$ cat src/rtl/wb_state_regs.sv
// Write-back architectural state: HI/LO, LLbit and a retired-write counter,
// with same-cycle bypass so EX/MEM always see the newest committed values.
module wb_state_regs (
  input  logic        clk,
  input  logic        rst_n,
  input  logic [31:0] wb_hi_i,
  input  logic [31:0] wb_lo_i,
  input  logic        wb_en_hilo_i,
  input  logic        wb_LLbit_en,
  input  logic        wb_LLbit_data,
  input  logic        wb_en_wb,
  input  logic [31:0] mem_hi_i,
  input  logic [31:0] mem_lo_i,
  input  logic        mem_en_hilo_i,
  input  logic        flush,
  output logic [31:0] hi_o,
  output logic [31:0] lo_o,
  output logic        LLbit_o,
  output logic [31:0] retire_cnt
);

  localparam int DataWidth = 32;

  logic [DataWidth-1:0] hi_reg, hi_next;
  logic [DataWidth-1:0] lo_reg, lo_next;
  logic                 llbit_reg, llbit_next;
  logic [DataWidth-1:0] retire_cnt_reg, retire_cnt_next;

  // A flush kills the LL/SC reservation but never a HI/LO commit.
  always_comb begin
    hi_next         = hi_reg;
    lo_next         = lo_reg;
    llbit_next      = llbit_reg;
    retire_cnt_next = retire_cnt_reg;
    if (wb_en_hilo_i) begin
      hi_next = wb_hi_i;
      lo_next = wb_lo_i;
    end
    if (flush) begin
      llbit_next = 1'b0;
    end else if (wb_LLbit_en) begin
      llbit_next = wb_LLbit_data;
    end
    if (wb_en_wb && !flush) begin
      retire_cnt_next = retire_cnt_reg + 32'd1;
    end
  end

  always_ff @(posedge clk or negedge rst_n) begin
    if (!rst_n) begin
      hi_reg         <= '0;
      lo_reg         <= '0;
      llbit_reg      <= 1'b0;
      retire_cnt_reg <= '0;
    end else begin
      hi_reg         <= hi_next;
      lo_reg         <= lo_next;
      llbit_reg      <= llbit_next;
      retire_cnt_reg <= retire_cnt_next;
    end
  end

  // HI and LO always come from one source so a pair is never torn.
  always_comb begin
    hi_o = hi_reg;
    lo_o = lo_reg;
    if (mem_en_hilo_i) begin
      hi_o = mem_hi_i;
      lo_o = mem_lo_i;
    end else if (wb_en_hilo_i) begin
      hi_o = wb_hi_i;
      lo_o = wb_lo_i;
    end
  end

  always_comb begin
    LLbit_o = llbit_reg;
    if (flush) begin
      LLbit_o = 1'b0;
    end else if (wb_LLbit_en) begin
      LLbit_o = wb_LLbit_data;
    end
  end

  assign retire_cnt = retire_cnt_reg;

endmodule

$ cat config.mk
export PLATFORM = asap7
export DESIGN_NAME = wb_state_regs
export DESIGN_NICKNAME = d
export VERILOG_FILES = /design/src/rtl/wb_state_regs.sv
export SDC_FILE = /design/constraint.sdc
export NUM_CORES = 1
export LEC_CHECK = 0
export BUFFER_PORTS_ARGS = -buffer_cell BUFx3_ASAP7_75t_R
export CAP_MARGIN = 20
export CORE_ASPECT_RATIO = 1.75
export CORE_UTILIZATION = 50
export CORNER = BC
export CTS_CLUSTER_SIZE = 12
export DETAILED_ROUTE_END_ITERATION = 7
export GPL_ROUTABILITY_DRIVEN = 0
export GPL_TIMING_DRIVEN = 0
export PLACE_DENSITY = 0.81
export SKIP_CTS_REPAIR_TIMING = 1
export SLEW_MARGIN = 10
export SYNTH_ARGS = -nofsm -noshare
export SYNTH_HDL_FRONTEND = slang
export SYNTH_SLANG_ARGS = --single-unit
export TNS_END_PERCENT = 30
$ cat constraint.sdc
# times in ps, capacitances in fF
create_clock -name clk -period 280 [get_ports clk]
set_input_delay 14 -clock clk [delete_from_list [all_inputs] [get_ports clk]]
set_output_delay 14 -clock clk [all_outputs]
set_load 2 [all_outputs]
Yosys cells after proc, flatten, opt, wreduce, memory -nomap -nowiden
Cells that the tools add are included.
{ "word_totals": {"elab_cells": 13, "inputBits": 136, "register_bits": 97, "out_inout_bits": 97} }
{ "classes": {"addsub": 1, "muxes": 6, "n_reduce_logical": 2} }
{ "op_table": {"columns": ["op", "count"], "rows": [
  ["2-to-1 mux 32 bit", 4],
  ["adder 32 x 1 -> 32 bit, second input constant", 1],
  ["2-to-1 mux 1 bit", 2],
  ["logical AND 1 bit", 1],
  ["zero test 1 bit", 1]
]} }

Longest topological paths before layout
{ "depth": {"ltp_word": 2, "mapped_depth": 5, "mapped_depth_nobuf": 5} }

Least setup slack after synthesis
OpenSTA, ideal clock, no wires.
{ "synth_path": {"path_kind": "flip-flop to flip-flop", "startpoint": "register retire_cnt_reg[4] (netlist: retire_cnt[4])", "endpoint": "register retire_cnt_reg[29] (netlist: retire_cnt[29])", "slack_ps": 63.5, "path_stages_with_launch": 6, "setup_time_ps": 14.7, "path_buffers": 0, "synth_period_minus_slack_ps": 216.5, "t_arrival_ps": 201.8, "required_time_ps": 265.3, "path_cell_list": "DFFASRHQNx1 > OR4x1 > OR4x2 > OR4x1 > OR4x1 > XNOR2x2"} }
{ "synth_via": {"elab_chain_cells": 1} }
{ "synth_rtl": {"columns": ["item", "line", "text"], "rows": [
  ["from (decl)", "27", "logic [DataWidth-1:0] retire_cnt_reg, retire_cnt_next;"],
  ["from (signal assigned)", "59", "retire_cnt_reg <= retire_cnt_next;"],
  ["adder 32 x 1 -> 32 bit", "45", "retire_cnt_next = retire_cnt_reg + 32'd1;"]
]} }
No other way between the ends.
A chain may end at the register's enable or synchronous reset.

Worst setup path in the final report
{ "layout_path": {"startpoint": "register retire_cnt_reg[4] (netlist: retire_cnt[4])", "endpoint": "register retire_cnt_reg[19] (netlist: retire_cnt[19])"} }
Same word-level chain as after synthesis.

==> results.sh <==
export IMPL_flow_area_growth_from_synthesis_pct=59.2
export IMPL_layout_drive_gt1_share=0.605
export IMPL_die_w_um=11.2
export IMPL_io_pins=233
export IMPL_critical_path_slowest_cell="DFFASRHQNx1_ASAP7_75t_R"
export IMPL_route_detailed_drc=0
export IMPL_m4_wirelength_from_detailed_routing_um=242
export IMPL_cts_made_buffers=9
export IMPL_power_total_w=0.00137
export IMPL_final_net_count=1170
export IMPL_post_synth_instance_area_um2=74.2
export IMPL_drv_slew=0
export IMPL_global_route_congestion_overflow_total=0
export IMPL_layout_commonest_cell="BUFx3_ASAP7_75t_R"
export IMPL_worst_hold_slack_ps=2.41
export IMPL_cts_htree_levels=3
export IMPL_row_count=59
export IMPL_period_minus_slack_ps=240
export IMPL_floorplan_initialDensity=0.507
export IMPL_layout_cells_most_common_list="232 x BUFx3_ASAP7_75t_R, 216 x BUFx2_ASAP7_75t_R, 97 x DFFASRHQNx1_ASAP7_75t_R, 97 x TIEHIx1_ASAP7_75t_R, 65 x OA21x2_ASAP7_75t_R"
export IMPL_drt_vias_per_instance=6.01
export IMPL_max_cap_viol_count=0
export IMPL_detailedPlace_worstSlack_ps=49.5
export IMPL_worst_path_max_fanout=7
export IMPL_vias=6957
export IMPL_period_share=0.856
export IMPL_final_setup_skew_ps=3.84
export IMPL_drt_pass1_iterations=4
export IMPL_final_seq_area_um2=36.8
export IMPL_first_pass_grt_wire_length_um=2930
export IMPL_route_layer_m2_wl_um=595
export IMPL_die_h_um=18.1
export IMPL_total_inserted_antenna_cells=0
export IMPL_dieArea_um2=203
export IMPL_dr_max_layer_used="M5"
export IMPL_leakagePower_nw=64.7
export IMPL_post_synth_top_area_cell="DFFASRHQNx1_ASAP7_75t_R"
export IMPL_multi_input_area_um2=34.0
export IMPL_clock_tree_root_cell="BUFx4_ASAP7_75t_R"
export IMPL_proportion_of_synthesized_chip_area_in_sequential_cells=0.495
export IMPL_cellPowerDensity_nw_per_um2=11600
export IMPL_filler_cell_count=660
export IMPL_worst_slack_ps=40.5
export IMPL_synth_largest_type_area_fraction=0.495
export IMPL_yosys_warnings=1
export IMPL_synth_seq_cells=97
export IMPL_maximum_number_of_buffers_from_clock_root_to_sink=2
export IMPL_timing_slew_headroom=0.527
export IMPL_hpwl_um=1580
export IMPL_cts_tree="built"
export IMPL_max_clock_freq_ghz=4.17
export IMPL_arrival_ps=275
export IMPL_timing_critical_path_slowest_cell_delay_ps=60
export IMPL_worst_ir_drop_vdd_v=0.00406
export IMPL_buffer_ports_inserted=232
export IMPL_core_um2=146
export IMPL_avgSynthCellArea_um2=0.147
export IMPL_finalHoldViolations=0
export IMPL_min_path_type="in2reg"
export IMPL_wl_um=2150
export IMPL_critical_path_startpoint_type="flip-flop"
export IMPL_grt_total_usage=0.114
export IMPL_grt_pass1_vias=6090
export IMPL_path_clk_slew_ps=22
export IMPL_wire_per_inst_um=1.86
export IMPL_tightest_slew_ps=151
export IMPL_clk_insertion_delay_late_ps=49
export IMPL_numClockSinks=97
export IMPL_netlist_top_cells_area="DFFASRHQNx1_ASAP7_75t_R 50%, OA21x2_ASAP7_75t_R 8.9%, AND2x2_ASAP7_75t_R 7.5%"
export IMPL_rsz0062_at_grt="no"
export IMPL_cp_end_kind="flip-flop"
export IMPL_run_status="finished clean"
export IMPL_ys_types=17
export IMPL_pin_count_of_the_biggest_net_entering_global_routing=58
export IMPL_final_design_utilization=0.808
export IMPL_gate_count_post_synth=504
export IMPL_critical_path_class="reg2reg"
export IMPL_antenna_violating_nets_post_route=0
export IMPL_tns_ps=0
export IMPL_drt_iter0_markers=132
export IMPL_worst_endpoint_required_ps=316
export IMPL_report_final_setup_viol=0
export IMPL_crit_path_cell_trace="OR4x1 > OR4x2 > OR3x1 > OR5x1 > XNOR2x1"
export IMPL_m3_wirelength_um=1160
through the flow:
| stage | area [µm²] | cells |
|---|---|---|
| 5_1_grt | 118 | 1157 |
| 4_1_cts | 104 | 967 |
| 3_3_place_gp | 102 | 950 |
| 3_5_place_dp | 102 | 951 |
| 6_report | 118 | 1157 |
| 2_1_floorplan | 78.4 | 600 |
layer usage:
layer,vias to the layer above,track usage
M5,0,0.0657
M6,0,0
M4,161,0.0419
M3,556,0.245
M1,2620,-
M2,3620,0.206
M7,-,0
where the power goes:
part / internal (W) / total [W] / switching [W]
clock network: 0.000137 / 0.000321 / 0.000184
registers: 0.000493 / 0.000542 / 0.0000487
logic: 0.000298 / 0.000506 / 0.000208
total: 0.000927 / 0.00137 / 0.000441
Yosys cell counts:
| cell type | n |
|---|---|
| AND2x2_ASAP7_75t_R | 64 |
| AO21x1_ASAP7_75t_R | 64 |
| BUFx2_ASAP7_75t_R | 26 |
| DFFASRHQNx1_ASAP7_75t_R | 97 |
| INVx1_ASAP7_75t_R | 35 |
| NAND2x1_ASAP7_75t_R | 63 |
| NOR2x1_ASAP7_75t_R | 5 |
| OA21x2_ASAP7_75t_R | 65 |
| OAI21x1_ASAP7_75t_R | 2 |
| OR2x2_ASAP7_75t_R | 6 |
| OR3x1_ASAP7_75t_R | 19 |
| OR4x1_ASAP7_75t_R | 17 |
| OR4x2_ASAP7_75t_R | 3 |
| OR5x1_ASAP7_75t_R | 7 |
| TIEHIx1_ASAP7_75t_R | 1 |
| XNOR2x1_ASAP7_75t_R | 4 |
| XNOR2x2_ASAP7_75t_R | 26 |
critical path, delay by kind of cell (launching register included):
family | cells | cell delay [ps]
simple gates | 4 | 151
xor+xnor | 1 | 11
flops | 1 | 60
area by class of cell:
type | count | area share
flip-flops and latches | 97 | 0.311
repair buffers | 423 | 0.292
multi-input cells | 345 | 0.287
tie cells | 97 | 0.0359
well taps | 118 | 0.0291
plain buffers | 26 | 0.0160
inverters | 35 | 0.0130
clock buffers | 12 | 0.0122
clock inverters | 4 | 0.00345
worst paths after layout:
| kind | from | endpoint | slack (ps) | cells past startpoint |
|---|---|---|---|---|
| worst max-delay path | retire_cnt[4] | retire_cnt[19] | 40 | 5 |
| worst min-delay path | wb_LLbit_data | llbit_reg | 2 | 5 |
| worst max register to register | retire_cnt[4] | retire_cnt[19] | 40 | 5 |
| worst min register to register | lo_reg[0] | lo_reg[0] | 45 | 2 |
| max in group asynchronous | rst_n | lo_reg[29] | 210 | 5 |
| min in group asynchronous | rst_n | retire_cnt[5] | 9 | 5 |
kinds of logic after synthesis:
family / Yosys count / share of synthesized area
other cells: 1 / 0.000589
simple gates: 184 / 0.224
compound gates: 131 / 0.168
flops: 97 / 0.495
xor+xnor: 30 / 0.0656
buf+inv: 61 / 0.0462
(Power assumes the default switching activity.)
